File: src/rtl/count_direction_decoder_if.sv
// Bundle of the count sample stream and the decoded direction outputs.
// Master drives samples; slave is the decoder.
interface count_direction_decoder_if #(
    parameter int BITS = 4
);
    logic [BITS-1:0] count;
    logic            count_valid;
    logic            clear;
    logic            dir;
    logic            dir_valid;
    logic            up_step;
    logic            down_step;
    logic            hold;
    logic            wrap;
    logic            err;
    logic [7:0]      rev_count;

    modport master (
        output count, count_valid, clear,
        input  dir, dir_valid, up_step, down_step, hold, wrap, err, rev_count
    );

    modport slave (
        input  count, count_valid, clear,
        output dir, dir_valid, up_step, down_step, hold, wrap, err, rev_count
    );
endinterface

File: src/rtl/count_direction_decoder.sv
// Recovers the count direction of an up/down counter from successive samples,
// flagging steps, holds, wraps, illegal jumps and direction reversals.
//
// state  | meaning
// EMPTY  | no reference sample; next valid sample becomes prev
// PRIMED | reference known, direction not yet seen
// UP     | last accepted step was +1
// DOWN   | last accepted step was -1
// FAULT  | illegal jump seen; samples ignored until clear/reset
module count_direction_decoder #(
    parameter int BITS = 4
) (
    input  logic                     clk,
    input  logic                     reset,
    count_direction_decoder_if.slave bus
);
    typedef enum logic [2:0] {EMPTY, PRIMED, UP, DOWN, FAULT} state_t;

    localparam logic [BITS-1:0] MAX = '1;

    state_t          state;
    logic [BITS-1:0] prev;
    logic [BITS-1:0] delta;
    logic            is_up;
    logic            is_down;
    logic            is_hold;

    logic            dir_r;
    logic            dir_valid_r;
    logic            up_step_r;
    logic            down_step_r;
    logic            hold_r;
    logic            wrap_r;
    logic            err_r;
    logic [7:0]      rev_count_r;

    // With BITS = 1 a delta of 1 is also 2^BITS-1; the up step takes priority.
    assign delta   = bus.count - prev;
    assign is_up   = (delta == BITS'(1));
    assign is_down = !is_up && (delta == MAX);
    assign is_hold = (delta == '0);

    always_ff @(posedge clk) begin
        if (!reset) begin
            state       <= PRIMED;
            prev        <= MAX;
            dir_r       <= 1'b0;
            dir_valid_r <= 1'b0;
            up_step_r   <= 1'b0;
            down_step_r <= 1'b0;
            hold_r      <= 1'b0;
            wrap_r      <= 1'b0;
            err_r       <= 1'b0;
            rev_count_r <= 8'd0;
        end else begin
            up_step_r   <= 1'b0;
            down_step_r <= 1'b0;
            hold_r      <= 1'b0;
            wrap_r      <= 1'b0;
            if (bus.clear) begin
                state       <= EMPTY;
                err_r       <= 1'b0;
                dir_valid_r <= 1'b0;
            end else if (bus.count_valid) begin
                case (state)
                    EMPTY: begin
                        prev  <= bus.count;
                        state <= PRIMED;
                    end
                    PRIMED, UP, DOWN: begin
                        if (is_hold) begin
                            hold_r <= 1'b1;
                        end else if (is_up) begin
                            if (state == DOWN && rev_count_r != 8'hFF)
                                rev_count_r <= rev_count_r + 8'd1;
                            state       <= UP;
                            dir_r       <= 1'b1;
                            dir_valid_r <= 1'b1;
                            up_step_r   <= 1'b1;
                            wrap_r      <= (prev == MAX);
                            prev        <= bus.count;
                        end else if (is_down) begin
                            if (state == UP && rev_count_r != 8'hFF)
                                rev_count_r <= rev_count_r + 8'd1;
                            state       <= DOWN;
                            dir_r       <= 1'b0;
                            dir_valid_r <= 1'b1;
                            down_step_r <= 1'b1;
                            wrap_r      <= (prev == '0);
                            prev        <= bus.count;
                        end else begin
                            state       <= FAULT;
                            err_r       <= 1'b1;
                            dir_valid_r <= 1'b0;
                        end
                    end
                    default: begin
                    end
                endcase
            end
        end
    end

    assign bus.dir       = dir_r;
    assign bus.dir_valid = dir_valid_r;
    assign bus.up_step   = up_step_r;
    assign bus.down_step = down_step_r;
    assign bus.hold      = hold_r;
    assign bus.wrap      = wrap_r;
    assign bus.err       = err_r;
    assign bus.rev_count = rev_count_r;
endmodule

File: src/flat_wrapper.sv
// flat-port wrapper written by rule: the top's interface ports become plain ports
module count_direction_decoder_flat 
#(
    parameter int BITS = 4
)
  (clk, reset, bus_count, bus_count_valid, bus_clear, bus_dir, bus_dir_valid, bus_up_step, bus_down_step, bus_hold, bus_wrap, bus_err, bus_rev_count);
  count_direction_decoder_if #(.BITS(BITS)) bus_i ();
  input  logic clk;
  input  logic reset;
  input wire logic [$bits(bus_i.count)-1:0] bus_count;
  input wire logic [$bits(bus_i.count_valid)-1:0] bus_count_valid;
  input wire logic [$bits(bus_i.clear)-1:0] bus_clear;
  output wire logic [$bits(bus_i.dir)-1:0] bus_dir;
  output wire logic [$bits(bus_i.dir_valid)-1:0] bus_dir_valid;
  output wire logic [$bits(bus_i.up_step)-1:0] bus_up_step;
  output wire logic [$bits(bus_i.down_step)-1:0] bus_down_step;
  output wire logic [$bits(bus_i.hold)-1:0] bus_hold;
  output wire logic [$bits(bus_i.wrap)-1:0] bus_wrap;
  output wire logic [$bits(bus_i.err)-1:0] bus_err;
  output wire logic [$bits(bus_i.rev_count)-1:0] bus_rev_count;
  assign bus_i.count = bus_count;
  assign bus_i.count_valid = bus_count_valid;
  assign bus_i.clear = bus_clear;
  assign bus_dir = bus_i.dir;
  assign bus_dir_valid = bus_i.dir_valid;
  assign bus_up_step = bus_i.up_step;
  assign bus_down_step = bus_i.down_step;
  assign bus_hold = bus_i.hold;
  assign bus_wrap = bus_i.wrap;
  assign bus_err = bus_i.err;
  assign bus_rev_count = bus_i.rev_count;
  count_direction_decoder #(.BITS(BITS)) u_core (.clk(clk), .reset(reset), .bus(bus_i));
endmodule
File: config.mk
export PLATFORM = asap7
export DESIGN_NAME = count_direction_decoder_flat
export DESIGN_NICKNAME = d
export VERILOG_FILES = /design/src/rtl/count_direction_decoder_if.sv /design/src/rtl/count_direction_decoder.sv /design/src/flat_wrapper.sv
export SDC_FILE = /design/constraint.sdc
export NUM_CORES = 1
export LEC_CHECK = 0
export BUFFER_PORTS_ARGS = -buffer_cell BUFx2_ASAP7_75t_R
export CAP_MARGIN = 20
export CORE_ASPECT_RATIO = 0.6
export CORE_MARGIN = 1
export CORE_UTILIZATION = 40
export CORNER = TC
export DETAILED_ROUTE_END_ITERATION = 10
export PLACE_DENSITY_LB_ADDON = 0.2
export SKIP_CTS_REPAIR_TIMING = 1
export SLEW_MARGIN = 15
export SYNTH_ARGS = -nofsm -noshare
export SYNTH_HDL_FRONTEND = slang
export SYNTH_SLANG_ARGS = --single-unit
File: constraint.sdc
# times in ps, capacitances in fF
create_clock -name clk -period 710 [get_ports clk]
set_clock_uncertainty 5 [all_clocks]
set_input_delay 106.5 -clock clk [delete_from_list [all_inputs] [get_ports clk]]
set_output_delay 106.5 -clock clk [all_outputs]
set_load 3 [all_outputs]
==> metrics, run 1 <==
run status finished, final reports clean; boundary pin count 23; share of the synthesized area in compound gates (AO/OA/AOI/OAI) 15.25%; worst reg2reg endpoint u_core.bus.rev_count[3]; Async SR Flop Fraction 0%; Final TNS setup 0 ps; hold crit path type flip-flop to flip-flop; clock slew at reported path FFs 38 ps; worst reg-to-reg setup slack 316 ps; synthesized area divided by synthesized cell count 0.1228 um^2; largest net degree at the start of global routing 21; final weighted congestion in routability-driven placement 0.5263; placeable core region 45.43 um^2; data arrival time of the critical path 430 ps; post-synthesis net count 164; number of endpoints failing setup at the final stage 0; proportion of layout cells with a drive suffix above 1 37.64%; die outline height 7.342 um; number of antenna-violating nets in the routed design 0; worst-margin pin slew 87.99 ps; gate count of the mapped netlist 155; setup repair after global routing missed its margin no; number of distinct library cells after synthesis 32; CP Max Fanout 7; CP Cell Sequence OR2x2 -> FAx1 -> XNOR2x2 -> XNOR2x2 -> OR2x2 -> OR3x1 -> NAND2x1 -> AND5x1 -> AO21x2; number of rows created at floorplan 19; insertion delay of the later-clocked pin in the worst-skew pair 51 ps; total power per unit cell area 3314 nW/um^2; post-route non-filler standard cell count 216; synthesized area 19.03 um^2; number of buffer and inverter stages on the critical path 0; maximum buffer depth of the clock tree 2; placed cell count 212; post-detailed-route wirelength per cell 1.500 um; pins over their slew limit 0; cell type of the slowest stage on the worst timing path DFFHQNx1_ASAP7_75t_R; number of diodes 0; Starting Density 41.88%; # clock sinks 22; biggest area consumer among synthesized cells DFFHQNx1_ASAP7_75t_R; final-stage net count 188; commonest register cell after synthesis DFFHQNx1_ASAP7_75t_R; main combinational cell family by area after synthesis simple AND/OR/NAND/NOR gates; main area contributors after synthesis DFFHQNx1_ASAP7_75t_R 34%, AND2x2_ASAP7_75t_R 7.8%, OR3x1_ASAP7_75t_R 5.5%, INVx1_ASAP7_75t_R 5.3%, NOR2x1_ASAP7_75t_R 4.6%; startpoint-to-endpoint class of the critical path flip-flop to flip-flop; flip-flop and latch count after synthesis 22; post-synth top area share 33.72%; hold violation total from the final report 0; aggregate global routing overflow 0; Synth-to-Final Area Change 14.64%; detailed-route vias per instance 6.144; CTS tree built; Worst Hold End u_core.bus.err; CP endpoint kind flip-flop; peak supply drop 0.001183 V; number of DRC markers in iteration 0 40; placed inst area 21.52 um^2; sequential-to-total area share from yosys stat 33.72%; overall routed net length 324 um; TritonCTS Buffers 3; number of port buffers 22; via count of the first global-routing pass 1,257; number of cells traversed by the worst register-to-register path 9; hold depth 1; die width 10.90 um; first drt pass iteration count 2; reg-to-reg startpoint u_core.prev[0]; Worst Path Required 745 ps; Die ar. 80.05 um^2; final non-filler cell area 21.81 um^2; XOR/XNOR share of the synthesized area 6.820%; origin of the worst min-delay path u_core.bus.err; global-route wire length before repair 552 um; cell leakage power 19.54 nW; total DRC errors in the routed layout 0; post-route minimum period 394.4 ps; startpoint types flip-flop; cell family with the largest share of critical-path delay simple AND/OR/NAND/NOR gates; final critical-path share of the clock period 55.55%; total power 0.00007227 W; H-tree depth 1; relative max-transition margin 72.50%; Peak Freq 2536 MHz; detailed-route via count 1,327; Filler Cells Inserted 253; number of max-capacitance violations reported 0; root buffer selected by CTS BUFx2_ASAP7_75t_R; final core occ 48.01%; largest stage delay on the critical path 79 ps; share of synthesized cell area in full adder, half adder and majority cells 1.073%; Syn. warnings 1; DP Wirelength 254.2 um; GR Util All Layers 5.281%; simple-gate share of the synthesized area 36.70%
[cells in the mapped netlist, types with 2 or more instances]
| cell | n |
|---|---|
| INVx1_ASAP7_75t_R | 23 |
| DFFHQNx1_ASAP7_75t_R | 22 |
| AND2x2_ASAP7_75t_R | 17 |
| OR3x1_ASAP7_75t_R | 12 |
| NOR2x1_ASAP7_75t_R | 10 |
| NAND2x1_ASAP7_75t_R | 8 |
| AND3x1_ASAP7_75t_R | 7 |
| AND5x1_ASAP7_75t_R | 5 |
| OR4x1_ASAP7_75t_R | 5 |
| AO21x1_ASAP7_75t_R | 4 |
| AO21x2_ASAP7_75t_R | 4 |
| OAI21x1_ASAP7_75t_R | 4 |
| XOR2x2_ASAP7_75t_R | 4 |
| AOI21x1_ASAP7_75t_R | 3 |
| BUFx2_ASAP7_75t_R | 3 |
| OA21x2_ASAP7_75t_R | 3 |
| XNOR2x2_ASAP7_75t_R | 3 |
| AO31x2_ASAP7_75t_R | 2 |
| OR2x2_ASAP7_75t_R | 2 |
| OR4x2_ASAP7_75t_R | 2 |
[worst register-to-register path, stage delays in order, from the launching register on]
cell,delay [ps]
DFFHQNx1_ASAP7_75t_R,79
OR2x2_ASAP7_75t_R,36
FAx1_ASAP7_75t_R,26
XNOR2x2_ASAP7_75t_R,34
XNOR2x2_ASAP7_75t_R,40
OR2x2_ASAP7_75t_R,30
OR3x1_ASAP7_75t_R,35
NAND2x1_ASAP7_75t_R,35
AND5x1_ASAP7_75t_R,48
AO21x2_ASAP7_75t_R,18
[cell families after synthesis]
family / Yosys count
compound gates: 24
fa+ha+maj: 1
buf+inv: 26
simple gates: 74
xor+xnor: 8
flops: 22
[placed cells by master, fill, tap and decap left out, types with 4 or more instances in the layout]
master	n
NAND2x1_ASAP7_75t_R	8
AO21x2_ASAP7_75t_R	4
INVx1_ASAP7_75t_R	23
NOR2x1_ASAP7_75t_R	10
DFFHQNx1_ASAP7_75t_R	22
AND2x2_ASAP7_75t_R	17
AND5x1_ASAP7_75t_R	5
AO21x1_ASAP7_75t_R	4
AND3x1_ASAP7_75t_R	7
OAI21x1_ASAP7_75t_R	4
OR4x1_ASAP7_75t_R	5
OR3x1_ASAP7_75t_R	12
BUFx2_ASAP7_75t_R	25
XOR2x2_ASAP7_75t_R	4
[layer usage]
layer	wire [um]	track usage (%)	share of wire, %
M4	23	2.177	7.1
M6	0	0	0
M2	165	13.59	51
M7	0	0	0
M3	124	8.787	38
M5	11	1.078	3.4
[how the worst max path moves through the flow]
stage,from,to,cells after the start
after global placement,bus_count[0],u_core.bus.rev_count[5],10
final,u_core.prev[0],u_core.bus.rev_count[3],9
after CTS,u_core.prev[0],u_core.bus.rev_count[2],9
after detailed placement,bus_count[0],u_core.bus.rev_count[5],10
after global routing,u_core.prev[0],u_core.bus.rev_count[2],9
after floorplan,bus_count[0],u_core.bus.rev_count[1],9
[stage by stage]
| stage | hold slack (ps) | setup slack [ps] |
|---|---|---|
| floorplan | 46.84 | 309.7 |
| global placement | 48.35 | 273.9 |
| detailed placement | 48.97 | 264.8 |
| CTS | 48.01 | 315.7 |
| global route | 49.59 | 304.8 |
| finish | 47.52 | 315.6 |
[cell type report]
cell class,instances,area (um^2),area share (%)
multi-input combinational,107,11.39,52.21
sequential,22,6.415,29.41
timing repair buffer,22,1.604,7.353
tap,38,1.108,5.080
inverter,23,1.006,4.612
clock buffer,3,0.2187,1.003
clock inverter,1,0.07290,0.3342
[power breakdown]
part	internal, W	leakage (nW)	switching [W]
registers	0.0000376	4.81	0.00000119
clock network	0.00000499	0.281	0.0000120
logic	0.00000726	14.4	0.00000919
total	0.0000499	19.5	0.0000224
[sequential cells by signal, summed over array words and instances, names as in the netlist]
register              flops
u_core.bus.up_step        1
u_core.bus.hold           1
u_core.prev               4
u_core.bus.rev_count      8
u_core.state              3
u_core.bus.down_step      1
u_core.bus.dir            1
u_core.bus.dir_valid      1
u_core.bus.err            1
u_core.bus.wrap           1
(Power assumes the default switching activity.)
==> run 2, diff against run 1 <==
--- a/config.mk
+++ b/config.mk
@@ -5,6 +5,7 @@
 export SDC_FILE = /design/constraint.sdc
 export NUM_CORES = 1
 export LEC_CHECK = 0
+export ABC_AREA = 1
 export BUFFER_PORTS_ARGS = -buffer_cell BUFx2_ASAP7_75t_R
 export CAP_MARGIN = 20
 export CORE_ASPECT_RATIO = 0.6
==> constraint.sdc (replaced) <==
# times in ps, capacitances in fF
create_clock -name clk -period 380 [get_ports clk]
set_clock_uncertainty 5 [all_clocks]
set_input_delay 57 -clock clk [delete_from_list [all_inputs] [get_ports clk]]
set_output_delay 57 -clock clk [all_outputs]
set_load 3 [all_outputs]
==> metrics, run 2 <==
largest net degree at the start of global routing 15; cell leakage power 21.14 nW; final critical-path share of the clock period 93.50%; via count of the first global-routing pass 1,342; number of distinct library cells after synthesis 26; sequential cell fraction of total power 46.8%; total power per unit cell area 6204 nW/um^2; switching power 0.00005515 W; root buffer selected by CTS BUFx2_ASAP7_75t_R; relative max-transition margin 72.48%; peak supply drop 0.002377 V; part of the total power dissipated in the clock network 21.8%; most common cell in the synthesized netlist INVx1_ASAP7_75t_R; pins over their slew limit 0; worst-margin pin slew 88.08 ps; post-synth top area share 28.93%; number of antenna-violating nets in the routed design 0; boundary pin count 23; final weighted congestion in routability-driven placement 0.5309; M3 demand-to-capacity share in global routing 8.076%; worst reg-to-reg setup slack 25 ps; hold depth 3; DP Wirelength 314.2 um; die outline height 7.767 um; number of rows created at floorplan 21; biggest area consumer among synthesized cells DFFHQNx1_ASAP7_75t_R; CP Cell Sequence FAx1 -> INVx1 -> NAND2x1 -> AOI21x1 -> OAI21x1 -> OAI21x1 -> NAND3x1 -> OAI21x1 -> AOI21x1; fraction of power spent switching nets 35.08%; Starting Density 40.92%; most common cell after layout, fill and taps aside INVx1_ASAP7_75t_R; reg-to-reg startpoint u_core.prev[1]; synthesized area divided by synthesized cell count 0.1205 um^2; synthesized area 22.18 um^2; post-synthesis net count 193; Worst Hold End u_core.prev[3]; gate count of the mapped netlist 184; proportion of layout cells with a drive suffix above 1 26.42%; internal cell power 0.0001020 W; largest stage delay on the critical path 86 ps; global-route wire length before repair 606 um; hold crit path type input pin to flip-flop; post-route minimum period 355.3 ps; origin of the worst min-delay path bus_count[3]; CP Max Fanout 7; total DRC errors in the routed layout 0; logic gate share of total power 31.4%; commonest register cell after synthesis DFFHQNx1_ASAP7_75t_R; post-route non-filler standard cell count 254; startpoint types flip-flop; clock slew at reported path FFs 40 ps; cell occurring most often along the worst timing path OAI21x1_ASAP7_75t_R; die width 11.61 um; CP endpoint kind flip-flop; final-stage net count 222; number of cells traversed by the worst register-to-register path 9; H-tree depth 1; Peak Freq 2814 MHz; most common library cells after synthesis 35 x INVx1_ASAP7_75t_R, 22 x DFFHQNx1_ASAP7_75t_R, 20 x OAI21x1_ASAP7_75t_R; aggregate global routing overflow 0; setup repair after global routing missed its margin no; # clock sinks 22; Die ar. 90.19 um^2; Async SR Flop Fraction 0%; TritonCTS Buffers 3; first drt pass iteration count 2; insertion delay of the later-clocked pin in the worst-skew pair 49 ps; number of max-capacitance violations reported 0; placed cell count 250; placeable core region 54.19 um^2; gr busiest metal M2; hold violation total from the final report 0; number of diodes 0; detailed-route via count 1,561; Synth-to-Final Area Change 14.27%; overall routed net length 371 um; Worst Path Required 408 ps; data arrival time of the critical path 384 ps; number of DRC markers in iteration 0 41; most used cells in the layout excluding fill and tap cells 35 x INVx1_ASAP7_75t_R, 25 x BUFx2_ASAP7_75t_R, 22 x DFFHQNx1_ASAP7_75t_R; number of port buffers 22; startpoint-to-endpoint class of the critical path flip-flop to flip-flop; maximum buffer depth of the clock tree 2; M2 track utilization from global routing 14.20%; run status finished, final reports clean; Final TNS setup 0 ps; main area contributors after synthesis DFFHQNx1_ASAP7_75t_R 29%, OAI21x1_ASAP7_75t_R 11%, AOI21x1_ASAP7_75t_R 10%, NAND3x1_ASAP7_75t_R 8.0%, INVx1_ASAP7_75t_R 6.9%; worst reg2reg endpoint u_core.bus.rev_count[1]; global-route M4 utilization 2.296%; Syn. warnings 1; post-detailed-route wirelength per cell 1.461 um; sequential-to-total area share from yosys stat 28.93%; cell type of the slowest stage on the worst timing path DFFHQNx1_ASAP7_75t_R; smallest hold slack 18.69 ps; number of flip-flops under the largest register name 8; flip-flop and latch count after synthesis 22; CTS tree built; number of endpoints failing setup at the final stage 0; GR Util All Layers 5.177%; detailed-route vias per instance 6.146
==> run 2: worst max path at each step <==
stage                   start                      end  slack (ps)  cells past startpoint
2_1_floorplan  u_core.prev[0]  u_core.bus.rev_count[0]          37                     12
3_3_place_gp     bus_count[0]  u_core.bus.rev_count[5]          24                     12
3_5_place_dp     bus_count[0]  u_core.bus.rev_count[3]          18                     12
4_1_cts        u_core.prev[1]  u_core.bus.rev_count[1]          24                      9
5_1_grt        u_core.prev[1]  u_core.bus.rev_count[0]          11                      9
6_report       u_core.prev[1]  u_core.bus.rev_count[1]          25                      9
==> run 2: per-layer routing <==
metal  vias up  wire (um)
M1         641          -
M2         835        188
M3          71        140
M4          14         33
M5           0          9
M6           0          0
M7           -          0
==> run 2: power by group through the flow <==
stage | registers (W) | clock network, W | logic (W)
after CTS | 0.0000736 | 0.0000353 | 0.0000495
after global placement | 0.0000768 | 0 | 0.0000496
after global routing | 0.0000737 | 0.0000371 | 0.0000518
after floorplan | 0.0000765 | 0 | 0.0000413
after detailed placement | 0.0000768 | 0 | 0.0000495
final | 0.0000736 | 0.0000342 | 0.0000494
==> run 2: critical path, delay by kind of cell, from the launching register on <==
family,cells,cell delay (ps)
buf+inv,1,17
fa+ha+maj,1,69
simple gates,2,67
flops,1,86
compound gates,5,94
==> run 2: logic make-up (layout without fill, tap and decap cells) <==
group                    count (synthesis)  in the layout  synth area share, %
flip-flops                              22             22                28.93
adder cells (fa/ha/maj)                  1              1               0.9204
buffers and inverters                   42             70                10.19
AND/OR/NAND/NOR                         62             62                29.06
XOR/XNOR                                 7              7                5.062
AO/OA/AOI/OAI                           50             50                25.84
==> run 2: final cells by class <==
cell class,count,area [um^2]
Inverter,37,1.648
Clock buffer,4,0.3353
Fill cell,312,28.85
Tap cell,42,1.225
Multi-Input combinational cell,120,13.50
Timing Repair Buffer,29,2.216
Sequential cell,22,6.415
==> run 2: through the flow <==
stage	worst slack [ps]	total power (W)	cell area [um^2]	util, %
after floorplan	36.79	0.0001178	22.18	-
after global placement	23.59	0.0001265	25.00	46.14
after detailed placement	18.24	0.0001262	25.00	46.14
after CTS	23.70	0.0001584	25.34	46.76
after global routing	11.24	0.0001626	25.34	46.76
final	24.69	0.0001572	25.34	46.76
